## config.mk

```make
export PLATFORM = asap7
export DESIGN_NAME = halt_monitor
export DESIGN_NICKNAME = d
export VERILOG_FILES = /design/src/rtl/halt_pkg.sv /design/src/rtl/sat_counter.sv /design/src/rtl/halt_monitor.sv
export SDC_FILE = /design/constraint.sdc
export NUM_CORES = 1
export LEC_CHECK = 0
export BUFFER_PORTS_ARGS = -buffer_cell BUFx2_ASAP7_75t_R
export CAP_MARGIN = 20
export CORE_ASPECT_RATIO = 0.6
export CORE_MARGIN = 2.5
export CORE_UTILIZATION = 30
export CORNER = TC
export DETAILED_ROUTE_END_ITERATION = 10
export GPL_ROUTABILITY_DRIVEN = 0
export PLACE_DENSITY = 0.64
export SLEW_MARGIN = 20
export SYNTH_ARGS = -nofsm -noshare
export SYNTH_HDL_FRONTEND = slang
export SYNTH_SLANG_ARGS = --single-unit
```

## constraint.sdc

```tcl
# times in ps, capacitances in fF
create_clock -name clk -period 325 [get_ports clk]
set_input_delay 16.25 -clock clk [delete_from_list [all_inputs] [get_ports clk]]
set_output_delay 16.25 -clock clk [all_outputs]
set_load 1 [all_outputs]
```

## src/rtl/halt_pkg.sv

```systemverilog
// -----------------------------------------------------------------------------
// halt_pkg
// Shared definitions for the halt_monitor retirement monitor:
//   - state_t     : monitor state (RUN / DRAIN / HALTED)
//   - REG_IDX_W   : architectural register-index width
//   - DATA_W      : register data width
//   - RETIRED_SAT : value at which the retired-instruction count saturates
// -----------------------------------------------------------------------------
package halt_pkg;

  localparam int REG_IDX_W = 5;
  localparam int DATA_W    = 32;

  localparam logic [DATA_W-1:0] RETIRED_SAT = '1;

  typedef enum logic [1:0] {
    RUN    = 2'd0,
    DRAIN  = 2'd1,
    HALTED = 2'd2
  } state_t;

endpackage : halt_pkg

```

## src/rtl/sat_counter.sv

```systemverilog
// -----------------------------------------------------------------------------
// sat_counter
// Up-counter that sticks at all-ones instead of wrapping.
// Parameters:
//   WIDTH    counter width
// Ports:
//   clk      in   clock, counts on rising edge
//   rst_n    in   asynchronous active-low clear
//   i_inc    in   increment enable
//   o_count  out  current (registered) count
// -----------------------------------------------------------------------------
module sat_counter #(
  parameter int WIDTH = 32
) (
  input  logic             clk,
  input  logic             rst_n,
  input  logic             i_inc,
  output logic [WIDTH-1:0] o_count
);

  logic [WIDTH-1:0] r_count;
  logic             w_full;

  assign w_full = &r_count;

  // NOTE: sequential state uses non-blocking (<=) so every flop samples the
  // pre-edge value of its inputs; blocking here would create order-dependent
  // simulation that no longer matches the synthesized flops.
  always_ff @(posedge clk or negedge rst_n) begin
    if (!rst_n) begin
      r_count <= '0;
    end else if (i_inc && !w_full) begin
      r_count <= r_count + WIDTH'(1);
    end
  end

  assign o_count = r_count;

endmodule : sat_counter

```

## src/rtl/halt_monitor.sv

```systemverilog
// -----------------------------------------------------------------------------
// halt_monitor
// Simulation-side retirement monitor. Watches writeback, shadows the
// return-value register, counts retired instructions (saturating), and after a
// halt retires waits out a drain window plus any pending stores before raising
// a sticky isHalt. Pure observer: it never back-pressures the pipeline.
//
// Build option: define HALT_TIMEOUT_EN to force HALTED (with timed_out=1) when
// stores are still pending after DRAIN_TIMEOUT cycles in DRAIN. Without it the
// monitor waits indefinitely and timed_out is tied low.
//
// Parameters:
//   RET_REG        register index holding the program return value (1..31)
//   DRAIN_CYCLES   minimum cycles spent in DRAIN (>= 1)
//   DRAIN_TIMEOUT  DRAIN cycle limit (only meaningful with HALT_TIMEOUT_EN)
// Ports:
//   clk, rst_n     clock / asynchronous active-low reset
//   wb_valid       instruction retires this cycle
//   wb_halt        retiring instruction is a halt
//   wb_we          retiring instruction writes a register
//   wb_waddr       destination register index
//   wb_wdata       write data
//   store_pending  memory system still holds uncommitted stores
//   isHalt         program finished (sticky until reset)
//   ret_val        shadow copy of RET_REG
//   retired        saturating retired-instruction count
//   timed_out      halt was forced by the drain timeout
// -----------------------------------------------------------------------------
module halt_monitor
  import halt_pkg::*;
#(
  parameter int RET_REG       = 1,
  parameter int DRAIN_CYCLES  = 4,
  parameter int DRAIN_TIMEOUT = 1024
) (
  input  logic                 clk,
  input  logic                 rst_n,
  input  logic                 wb_valid,
  input  logic                 wb_halt,
  input  logic                 wb_we,
  input  logic [REG_IDX_W-1:0] wb_waddr,
  input  logic [DATA_W-1:0]    wb_wdata,
  input  logic                 store_pending,
  output logic                 isHalt,
  output logic [DATA_W-1:0]    ret_val,
  output logic [DATA_W-1:0]    retired,
  output logic                 timed_out
);

  // Reject configurations the monitor cannot honour at elaboration time.
  if (RET_REG < 1 || RET_REG > 31 || DRAIN_CYCLES < 1 ||
      DRAIN_TIMEOUT < DRAIN_CYCLES) begin : g_bad_param
    $error("halt_monitor: illegal parameter combination");
  end

`ifdef HALT_TIMEOUT_EN
  localparam int CNT_W = 32;
`else
  localparam int CNT_W = (DRAIN_CYCLES > 1) ? $clog2(DRAIN_CYCLES) : 1;
`endif

  localparam logic [CNT_W-1:0] CNT_DONE = CNT_W'(DRAIN_CYCLES - 1);
`ifdef HALT_TIMEOUT_EN
  localparam logic [CNT_W-1:0] CNT_TIMEOUT = CNT_W'(DRAIN_TIMEOUT - 1);
`endif

  state_t           r_state;
  logic [CNT_W-1:0] r_drain_cnt;
  logic [DATA_W-1:0] r_ret_val;
  logic             r_is_halt;
  logic             w_in_run;
  logic             w_retire;
  logic             w_ret_write;
  logic             w_drain_done;

  assign w_in_run     = (r_state == RUN);
  assign w_retire     = w_in_run && wb_valid;
  assign w_ret_write  = wb_valid && wb_we && (wb_waddr == REG_IDX_W'(RET_REG));
  assign w_drain_done = (r_drain_cnt >= CNT_DONE);

  sat_counter #(
    .WIDTH (DATA_W)
  ) u_retired (
    .clk     (clk),
    .rst_n   (rst_n),
    .i_inc   (w_retire),
    .o_count (retired)
  );

`ifdef HALT_TIMEOUT_EN
  logic r_timed_out;
`endif

  always_ff @(posedge clk or negedge rst_n) begin
    if (!rst_n) begin
      r_state     <= RUN;
      r_drain_cnt <= '0;
      r_ret_val   <= '0;
      r_is_halt   <= 1'b0;
`ifdef HALT_TIMEOUT_EN
      r_timed_out <= 1'b0;
`endif
    end else begin
      case (r_state)
        RUN: begin
          // A write carried by the halt itself still lands on this edge.
          if (w_ret_write) begin
            r_ret_val <= wb_wdata;
          end
          if (wb_valid && wb_halt) begin
            r_state     <= DRAIN;
            r_drain_cnt <= '0;
          end
        end

        DRAIN: begin
          if (w_drain_done && !store_pending) begin
            r_state   <= HALTED;
            r_is_halt <= 1'b1;
`ifdef HALT_TIMEOUT_EN
          end else if (store_pending && r_drain_cnt >= CNT_TIMEOUT) begin
            r_state     <= HALTED;
            r_is_halt   <= 1'b1;
            r_timed_out <= 1'b1;
          end else begin
            r_drain_cnt <= r_drain_cnt + CNT_W'(1);
          end
`else
          end else if (!w_drain_done) begin
            // Counter holds once satisfied so the narrow width cannot wrap
            // while waiting on stores.
            r_drain_cnt <= r_drain_cnt + CNT_W'(1);
          end
`endif
        end

        HALTED: ;

        default: r_state <= RUN;
      endcase
    end
  end

  assign isHalt  = r_is_halt;
  assign ret_val = r_ret_val;
`ifdef HALT_TIMEOUT_EN
  assign timed_out = r_timed_out;
`else
  assign timed_out = 1'b0;
`endif

endmodule : halt_monitor

```

==> impl_metrics.py, run 1 <==
metrics = {
    "timing": {
        "fmax_mhz": 3170,
        "fin_crit_ps": 316,
        "grt_setup_unrepaired": "false",
        "finalSetupTns_ps": 0,
        "tightestPinTransition_ps": 125,
        "finalSetupViolCount": 0,
        "period_share_pct": 97.2,
        "final_max_slew_viol_count": 0,
        "max_slew_margin_pct": 61.0,
        "skew_ps": 4.33,
        "final_hold_viol_count": 0,
        "finalWorstSetupSlack_ps": 9.20,
    },
    "global_route": {
        "grt_util_all_layers_pct": 4.92,
        "grt_pass1_vias": 3773,
        "grt.overflow.total": 0,
        "grt_max_degree": 47,
        "grt_pass1_wl_um": 2030,
    },
    "synthesis": {
        "ys_types": 26,
        "avgSynthCellArea_um2": 0.146,
        "syn_area_um2": 49.3,
        "ys_seq_area_share_pct": 53.0,
        "synth-compound-area-share_pct": 9.16,
        "synth_fa_ha_area_share_pct": 0,
        "yosys.area_share.simple_pct": 21.2,
        "netlist_instances": 337,
        "synth_comb_area_leader": "simple AND/OR/NAND/NOR gates",
        "ys_ff_latch": 69,
        "yosys_warnings": 1,
        "synth-xor-area-share_pct": 7.48,
    },
    "layout": {
        "final_cells": 682,
        "final_layout_size_suffix_gt1_share_pct": 42.1,
        "syn2layout_area_growth_pct": 43.1,
        "final_area_um2": 70.6,
        "antennaDiodeCount": 0,
        "layout.nets": 648,
    },
    "routing": {
        "wl_m2_um": 514,
        "vias": 3986,
        "drt-total-wl_um": 1310,
        "drt_iter0_markers": 76,
        "drc": 0,
        "vias_per_cell": 5.84,
        "top_layer": "M5",
        "dr_wl_m3_um": 578,
        "dr.pass1.iters": 4,
        "wl_m4_um": 129,
        "ant_nets": 0,
        "wl_per_cell_um": 1.92,
    },
    "clock_network": {
        "cts_tree": "done",
        "htreeDepth": 3,
        "clkSinkCount": 69,
        "clk_path_buf_depth": 2,
        "path_clk_slew_ps": 23,
        "worstSkewPairLatency_ps": 63,
        "cts_made_buffers": 9,
        "root_buffer": "BUFx4",
    },
    "setup_path": {
        "cp_common_cell": "OR4x1",
        "critPathCaptureType": "flop",
        "critical_path_buf_inv_count": 1,
        "r2r_start": "u_retired.o_count[4]",
        "setup.worst_path.class": "reg2reg",
        "max_stage_delay_ps": 63,
        "cp-start-kind": "flop",
        "arrival_ps": 361,
        "cp.required_ps": 370,
        "startpoint": "u_retired.o_count[4]",
        "cp_top_family": "simple AND/OR/NAND/NOR gates",
        "crit_path_cell_trace": "OR5x1 -> BUFx6f -> OR4x1 -> OR4x1 -> OR3x1 -> XNOR2x2",
        "cp_max_fo": 6,
        "slowest_stage": "DFFASRHQNx1",
    },
    "status": {
        "status": "completed",
    },
    "power": {
        "power.leakage_nw": 62.6,
        "ir_drop_mv": 2.31,
        "power.density_mw_per_mm2": 5820,
        "power.total_mw": 0.411,
    },
    "placement": {
        "place_area_um2": 63.2,
        "place_inst": 593,
        "post-place-ws_ps": 3.93,
        "portBuffers": 107,
        "place_hpwl_um": 997,
    },
    "run": {
        "drv_cap": 0,
    },
    "floorplan": {
        "die_x_um": 21.6,
        "dieArea_um2": 322,
        "io_pins": 109,
        "core_area_um2": 160,
        "core.rowCount": 36,
        "initial_core_util_pct": 30.8,
        "die_h_um": 14.9,
    },
    "worst_hold_path": {
        "hold_path_class": "in2reg",
        "min-delay-start": "wb_wdata[1]",
    },
}
-- layout by cell type (no fill, tap or decap) --
master	n
AND2x2	2
AND3x1	6
AND4x1	5
AO21x1	33
AO32x1	1
AOI21x1	3
BUFx10	2
BUFx2	178
BUFx3	22
BUFx4	9
BUFx6f	5
BUFx8	2
DFFASRHQNx1	69
INVx1	72
INVx3	2
NAND2x1	6
NAND3x1	1
NOR2x1	38
NOR3x1	1
NOR3x2	1
OA21x2	7
OA31x2	1
OAI21x1	2
OR2x2	2
OR3x1	18
OR4x1	24
OR5x1	4
OR5x2	1
TIEHIx1	69
TIELOx1	1
XNOR2x2	23
-- flip-flops by register name (all words and copies together), names as in the netlist --
register	flops
r_drain_cnt	2
isHalt	1
u_retired.o_count	32
r_state	2
ret_val	32
-- layout make-up --
cell class              instances  area (um^2)
fillers                       806         89.5
clock inverters                 2        0.146
tie cells                      70         3.06
flip-flops and latches         69         26.2
repair buffers                204         15.6
well taps                      72         2.10
multi-input cells             179         18.7
inverters                      72         3.15
clock buffers                  14         1.75
-- where the power goes --
| group | internal, mW | switching (mW) |
|---|---|---|
| registers | 0.187 | 0 |
| logic | 0.0179 | 0.0171 |
| clock network | 0.101 | 0.0881 |
-- cell families after synthesis --
| logic type | after synthesis |
|---|---|
| other | 2 |
| AOI/OAI and AO/OA | 47 |
| DFF | 69 |
| buffers and inverters | 87 |
| and+or+nand+nor | 109 |
| xor gates and xnor gates | 23 |
-- per-layer routing --
| metal | global-route usage (%) | vias to the layer above |
|---|---|---|
| M3 | 8.89 | 230 |
| M4 | 2.32 | 75 |
| M5 | 2.15 | 0 |
| M6 | 0 | 0 |
| M7 | 0 | - |
| M2 | 10.9 | 2141 |
| M1 | - | 1540 |
-- final timing paths --
path / endpoint / slack [ps] / cells past startpoint
max reg2reg: u_retired.o_count[23] / 9 / 6
min: ret_val[1] / 5 / 4
min in group asynchronous: u_retired.o_count[24] / 9 / 4
min reg2reg: isHalt / 56 / 1
max: u_retired.o_count[23] / 9 / 6
max in group asynchronous: r_drain_cnt[1] / 268 / 4
-- tightest hold or removal path: stages --
cell,delay [ps]
BUFx2,15
BUFx2,17
BUFx2,17
AO21x1,19
-- per-stage QoR --
step | util, % | hold slack, ps
floorplan | - | -4.91
global placement | 39.5 | 39.3
detailed placement | 39.5 | 39.8
CTS | 44.0 | 2.51
global route | 44.1 | 0.673
finish | 44.1 | 5.03
-- what timing repair did --
action,in CTS,in global routing
gates cloned,0,0
hold buffers,70,0
pin swaps,1,1
hold endpoints to repair,62,0
setup buffers,2,1
gates resized for setup,0,1
endpoints found under the setup margin,2,6
-- synth_stat cells --
master / count / share of area, %
INVx1: 72 / 6.4
DFFASRHQNx1: 69 / 53
NOR2x1: 38 / 6.7
AO21x1: 33 / 5.9
OR4x1: 24 / 5.0
XNOR2x2: 23 / 7.5
OR3x1: 18 / 3.2
BUFx2: 11 / 1.6
OA21x2: 7 / 1.4
AND3x1: 6 / 1.1
NAND2x1: 6 / 1.1
AND4x1: 5 / 1.0
OR5x1: 5 / 1.2
AOI21x1: 3 / 0.71
AND2x2: 2 / 0.35
BUFx3: 2 / 0.35
BUFx6f: 2 / 0.59
OAI21x1: 2 / 0.47
OR2x2: 2 / 0.35
AO32x1: 1 / 0.24
NAND3x1: 1 / 0.33
NOR3x1: 1 / 0.33
NOR3x2: 1 / 0.59
OA31x2: 1 / 0.44
TIEHIx1: 1 / 0.089
TIELOx1: 1 / 0.089
Power figures use the tool's default switching activity.
==> run 2: changes to the inputs <==
==> constraint.sdc (replaced) <==
# times in ps, capacitances in fF
create_clock -name clk -period 325 [get_ports clk]
set_input_delay 65 -clock clk [delete_from_list [all_inputs] [get_ports clk]]
set_output_delay 65 -clock clk [all_outputs]
set_load 1 [all_outputs]
==> impl_metrics.py, run 2 (synthesis gave the netlist of run 1 again) <==
metrics = {
    "global_route": {
        "grt_max_degree": 51,
        "grt_pass1_vias": 3470,
        "grt_util_all_layers_pct": 4.67,
        "grt.overflow.total": 0,
        "grt_pass1_wl_um": 1900,
    },
    "setup_path": {
        "r2r_start": "u_retired.o_count[2]",
        "startpoint": "u_retired.o_count[2]",
        "arrival_ps": 365,
        "cp_max_fo": 4,
        "setup.worst_path.class": "reg2reg",
        "cp-start-kind": "flop",
        "cp.required_ps": 371,
        "critPathCaptureType": "flop",
    },
    "placement": {
        "place_inst": 594,
        "place_hpwl_um": 1000,
        "portBuffers": 107,
        "post-place-ws_ps": 5.40,
    },
    "run": {
        "drv_cap": 0,
    },
    "routing": {
        "ant_nets": 0,
        "wl_per_cell_um": 2.03,
        "vias_per_cell": 6.00,
        "dr.pass1.iters": 3,
        "drt-total-wl_um": 1250,
        "drc": 0,
        "vias": 3708,
        "drt_iter0_markers": 98,
    },
    "timing": {
        "tightestPinTransition_ps": 92.7,
        "max_slew_margin_pct": 71.0,
        "whs_ps": 10.4,
        "grt_setup_unrepaired": "true",
        "fmax_mhz": 3130,
        "finalSetupViolCount": 0,
        "final_max_slew_viol_count": 0,
        "finalWorstSetupSlack_ps": 5.79,
        "final_hold_viol_count": 0,
        "period_share_pct": 98.2,
        "skew_ps": 3.83,
        "fin_crit_ps": 319,
    },
    "layout": {
        "final_common_cell": "BUFx2",
        "mostFrequentLayoutCells": "107 x BUFx2, 72 x INVx1, 69 x DFFASRHQNx1, 69 x TIEHIx1, 38 x NOR2x1",
        "antennaDiodeCount": 0,
        "final_layout_size_suffix_gt1_share_pct": 35.5,
        "nFillCells": 778,
        "syn2layout_area_growth_pct": 34.0,
        "final_cells": 618,
        "final_core_util_pct": 41.3,
        "layout.nets": 584,
    },
    "floorplan": {
        "initial_core_util_pct": 30.8,
        "die_x_um": 21.6,
        "core_area_um2": 160,
        "dieArea_um2": 322,
        "core.rowCount": 36,
        "die_h_um": 14.9,
        "io_pins": 109,
    },
    "power": {
        "power.density_mw_per_mm2": 5920,
        "ir_drop_mv": 1.91,
        "power.total_mw": 0.391,
        "power.leakage_nw": 58.5,
    },
    "clock_network": {
        "worstSkewPairLatency_ps": 63,
        "path_clk_slew_ps": 24,
        "cts_made_buffers": 9,
        "cts_tree": "done",
        "htreeDepth": 3,
        "hold_buffers": 0,
        "clkSinkCount": 69,
        "clk_path_buf_depth": 2,
        "root_buffer": "BUFx4",
    },
    "status": {
        "status": "completed",
    },
    "worst_hold_path": {
        "hold_path_class": "in2async",
    },
}
==> run 2: cell types whose count changed in the layout (fill, tap and decap cells not counted) <==
cell / previous run / this run
BUFx3: 22 / 29
OR4x2: 0 / 1
BUFx2: 178 / 107
INVx6: 0 / 1
NOR3x2: 1 / 2
INVx4: 0 / 1
OR4x1: 24 / 23
BUFx6f: 5 / 2
==> run 2: where the power goes <==
part	switching (mW)	total (mW)	leakage, nW	internal (mW)
Clock	0.0942	0.183	2.27	0.0891
Sequential	0	0.187	12.8	0.187
Combinational	0.0135	0.0210	43.5	0.00749
==> run 2: metrics by stage <==
stage                     TNS (ps)  cell area [um^2]
after global routing         -1.15              66.1
after floorplan                  0              52.3
after CTS                        0              65.2
after detailed placement         0              63.4
final                            0              66.1
after global placement           0              63.4
==> run 2: layer usage <==
layer,global-route usage [%],routed length [um],up-vias
M5,2.16,81,0
M4,2.78,148,73
M3,8.01,523,218
M7,0,0,-
M2,10.2,501,2004
M1,-,-,1413
M6,0,0,0
==> run 2: what timing repair did <==
| item | CTS | global route |
|---|---|---|
| setup buffers | 0 | 7 |
| endpoints found under the setup margin | 1 | 19 |
| cloned | 0 | 1 |
| pin swaps | 1 | 12 |
| gates resized for setup | 0 | 3 |
==> run 2: final timing paths <==
kind,to,slack [ps],cells past startpoint
setup / recovery,u_retired.o_count[23],6,6
hold / removal,ret_val[1],10,1
setup reg to reg,u_retired.o_count[23],6,6
hold reg to reg,isHalt,55,1
max in group asynchronous,r_state[1],231,2
min in group clk,ret_val[18],19,2
==> run 2: worst max-delay path, stage by stage, from the launching register on <==
cell         delay [ps]
DFFASRHQNx1          65
OR5x1                56
BUFx6f               23
OR4x1                49
OR4x1                47
OR3x1                31
XNOR2x2              29
==> run 2: area by class of cell <==
cell class / instances / area, um^2 / share of cell area (%)
Inverter: 72 / 3.15 / 4.76
Tap cell: 72 / 2.10 / 3.18
Tie cell: 70 / 3.06 / 4.63
Clock inverter: 4 / 0.350 / 0.529
Multi-Input combinational cell: 180 / 19.0 / 28.7
Sequential cell: 69 / 26.2 / 39.6
Timing Repair Buffer: 139 / 10.8 / 16.4
Clock buffer: 12 / 1.47 / 2.23
==> run 3: changes to the inputs <==
--- a/config.mk
+++ b/config.mk
@@ -5,6 +5,7 @@
 export SDC_FILE = /design/constraint.sdc
 export NUM_CORES = 1
 export LEC_CHECK = 0
+export ABC_AREA = 1
 export BUFFER_PORTS_ARGS = -buffer_cell BUFx2_ASAP7_75t_R
 export CAP_MARGIN = 20
 export CORE_ASPECT_RATIO = 0.6
@@ -13,7 +14,7 @@
 export CORNER = TC
 export DETAILED_ROUTE_END_ITERATION = 10
 export GPL_ROUTABILITY_DRIVEN = 0
-export PLACE_DENSITY = 0.64
+export PLACE_DENSITY = 0.63
 export SLEW_MARGIN = 20
 export SYNTH_ARGS = -nofsm -noshare
 export SYNTH_HDL_FRONTEND = slang
==> impl_metrics.py, run 3 <==
metrics = {
    "worst_hold_path": {
        "hold_path_class": "in2async",
    },
    "layout": {
        "final_layout_size_suffix_gt1_share_pct": 29.1,
        "mostFrequentLayoutCells": "109 x BUFx2, 107 x INVx1, 86 x NAND2x1",
        "layout.nets": 710,
        "final_common_cell": "BUFx2",
        "syn2layout_area_growth_pct": 24.4,
        "antennaDiodeCount": 0,
    },
    "run": {
        "drv_cap": 0,
    },
    "global_route": {
        "grt_util_all_layers_pct": 4.87,
        "grt_pass1_vias": 3981,
        "grt_max_degree": 29,
        "grt.overflow.total": 0,
        "grt_pass1_wl_um": 2280,
    },
    "power": {
        "p_comb_share_pct": 7.1,
        "p_seq_share_pct": 41.9,
        "p_sw_share_pct": 29.0,
        "power.density_mw_per_mm2": 4530,
        "ir_drop_mv": 1.81,
        "p_sw_mw": 0.102,
        "power.leakage_nw": 63.3,
        "p_int_mw": 0.250,
        "clockPowerShare_pct": 51.1,
    },
    "synthesis": {
        "ys_seq_area_share_pct": 41.8,
        "yosys.area_share.simple_pct": 32.0,
        "yosys.area.top_type": "DFFASRHQNx1",
        "synthTopCellsByCount": "107 x INVx1, 86 x NAND2x1, 69 x DFFASRHQNx1",
        "synth-xor-area-share_pct": 5.90,
        "netlist.area_leader.share_pct": 41.8,
        "syn_area_um2": 62.5,
        "avgSynthCellArea_um2": 0.131,
        "synth-main-ff-cell": "DFFASRHQNx1",
        "yosysMostFrequentCell": "INVx1",
        "ys_top_cells_by_area": "DFFASRHQNx1 42%, NAND2x1 12%, NOR2x1 9.2%, OAI21x1 8.6%, INVx1 7.5%",
        "netlist_instances": 476,
        "async_flop_share_pct": 100,
        "synth_comb_area_leader": "simple AND/OR/NAND/NOR gates",
        "ys_ff_latch": 69,
        "synth-compound-area-share_pct": 10.8,
        "synth_fa_ha_area_share_pct": 0,
        "ys_types": 26,
        "yosys_warnings": 1,
    },
    "routing": {
        "ant_nets": 0,
        "vias_per_cell": 5.85,
        "vias": 4384,
        "drt-total-wl_um": 1530,
        "dr.pass1.iters": 3,
        "drc": 0,
        "drt_iter0_markers": 85,
        "wl_per_cell_um": 2.04,
    },
    "setup_path": {
        "slowest_stage": "DFFASRHQNx1",
        "cp_max_fo": 13,
        "setup.worst_path.class": "reg2reg",
        "max_stage_delay_ps": 74,
        "critPathCaptureType": "flop",
        "arrival_ps": 351,
        "crit_path_cell_trace": "NOR2x2 -> NAND2x2 -> NOR2x2 -> AND2x2 -> NAND2x2 -> NAND2x1 -> XOR2x2",
        "critical_path_buf_inv_count": 0,
        "cp-start-kind": "flop",
        "cp.required_ps": 372,
        "cp_top_family": "simple AND/OR/NAND/NOR gates",
    },
    "clock_network": {
        "cts.repair.resized": 0,
        "cts_setup_buffers": 0,
        "root_buffer": "BUFx4",
        "path_clk_slew_ps": 22,
        "cts_made_buffers": 9,
        "cts_tree": "done",
        "htreeDepth": 3,
        "clk_path_buf_depth": 2,
        "hold_buffers": 0,
        "clkSinkCount": 69,
        "worstSkewPairLatency_ps": 63,
    },
    "floorplan": {
        "core.rowCount": 40,
        "die_x_um": 23.6,
        "die_h_um": 16.2,
        "io_pins": 109,
        "core_area_um2": 201,
        "dieArea_um2": 383,
        "initial_core_util_pct": 31.2,
    },
    "timing": {
        "final_hold_viol_count": 0,
        "finalSetupViolCount": 0,
        "skew_ps": 3.66,
        "tightestPinTransition_ps": 125,
        "grt_setup_unrepaired": "false",
        "fmax_mhz": 3280,
        "fin_crit_ps": 304,
        "max_slew_margin_pct": 61.1,
        "period_share_pct": 93.7,
        "final_max_slew_viol_count": 0,
        "finalWorstSetupSlack_ps": 20.6,
        "finalSetupTns_ps": 0,
    },
    "placement": {
        "post-place-ws_ps": 26.1,
        "portBuffers": 107,
        "place_hpwl_um": 1290,
    },
    "status": {
        "status": "completed",
    },
}
run 3: cell types whose count changed after synthesis, sizes merged, moves of 7 or more:
cell   previous run  this run
AOI21             3        10
NAND2             6        95
OAI21             2        46
AND2              2        13
OR3              18         2
INV              72       108
NAND3             1         8
AO21             33         0
XOR2              0        23
NOR2             38        74
XNOR2            23         0
OR4              24         2
OA21              7         0
run 3: logic make-up after synthesis:
logic type | Yosys count
and+or+nand+nor | 205
buffers and inverters | 119
xor gates and xnor gates | 23
other | 2
DFF | 69
AOI/OAI and AO/OA | 58
run 3: metrics by stage:
step / area (um^2) / std cells / hold slack [ps] / util, % / total power, mW
global placement: 76.2 / 736 / 56.8 / 38.0 / 0.177
CTS: 77.8 / 750 / 13.9 / 38.8 / 0.356
finish: 77.8 / 750 / 14.2 / 38.8 / 0.353
detailed placement: 76.2 / 736 / 55.6 / 38.0 / 0.177
floorplan: 65.5 / 544 / 43.8 / - / 0.163
global route: 77.8 / 750 / 10.7 / 38.8 / 0.368
run 3: path summary, 6_finish.rpt:
path                                 startpoint              endpoint  slack (ps)  depth (start not counted)
min in group clk                   wb_wdata[12]           ret_val[12]          17                          3
setup reg to reg           u_retired.o_count[0]  u_retired.o_count[9]          21                          7
max in group asynchronous                 rst_n  u_retired.o_count[1]         210                          2
hold reg to reg                          isHalt                isHalt          57                          1
hold / removal                            rst_n           ret_val[21]          14                          1
setup / recovery           u_retired.o_count[0]  u_retired.o_count[9]          21                          7
run 3: final cells by class:
type | count | area [um^2]
clock buffers | 14 | 1.68
fillers | 1047 | 123
inverters | 108 | 4.74
multi-input cells | 286 | 30.5
flip-flops and latches | 69 | 26.2
well taps | 80 | 2.33
tie cells | 70 | 3.06
repair buffers | 123 | 9.37
run 3: power by group through the flow:
stage | combinational [mW] | sequential, mW | clock (mW)
after detailed placement | 0.0248 | 0.152 | 0
after CTS | 0.0249 | 0.148 | 0.184
after floorplan | 0.0100 | 0.152 | 0
after global placement | 0.0247 | 0.152 | 0
after global routing | 0.0270 | 0.147 | 0.193
final | 0.0249 | 0.148 | 0.180
run 3: worst reg2reg max path, stage by stage (launching register included):
cell and delay [ps]:
DFFASRHQNx1 74, NOR2x2 29, NAND2x2 28, NOR2x2 28, AND2x2 35, NAND2x2 40, NAND2x1 19, XOR2x2 35
run 3: per-layer routing:
| metal | GRT usage (%) | vias up | wire length, um |
|---|---|---|---|
| M1 | - | 1703 | - |
| M2 | 11.5 | 2330 | 645 |
| M3 | 7.79 | 260 | 596 |
| M4 | 2.80 | 91 | 177 |
| M5 | 2.05 | 0 | 108 |
| M6 | 0 | 0 | 0 |
| M7 | 0 | - | 0 |
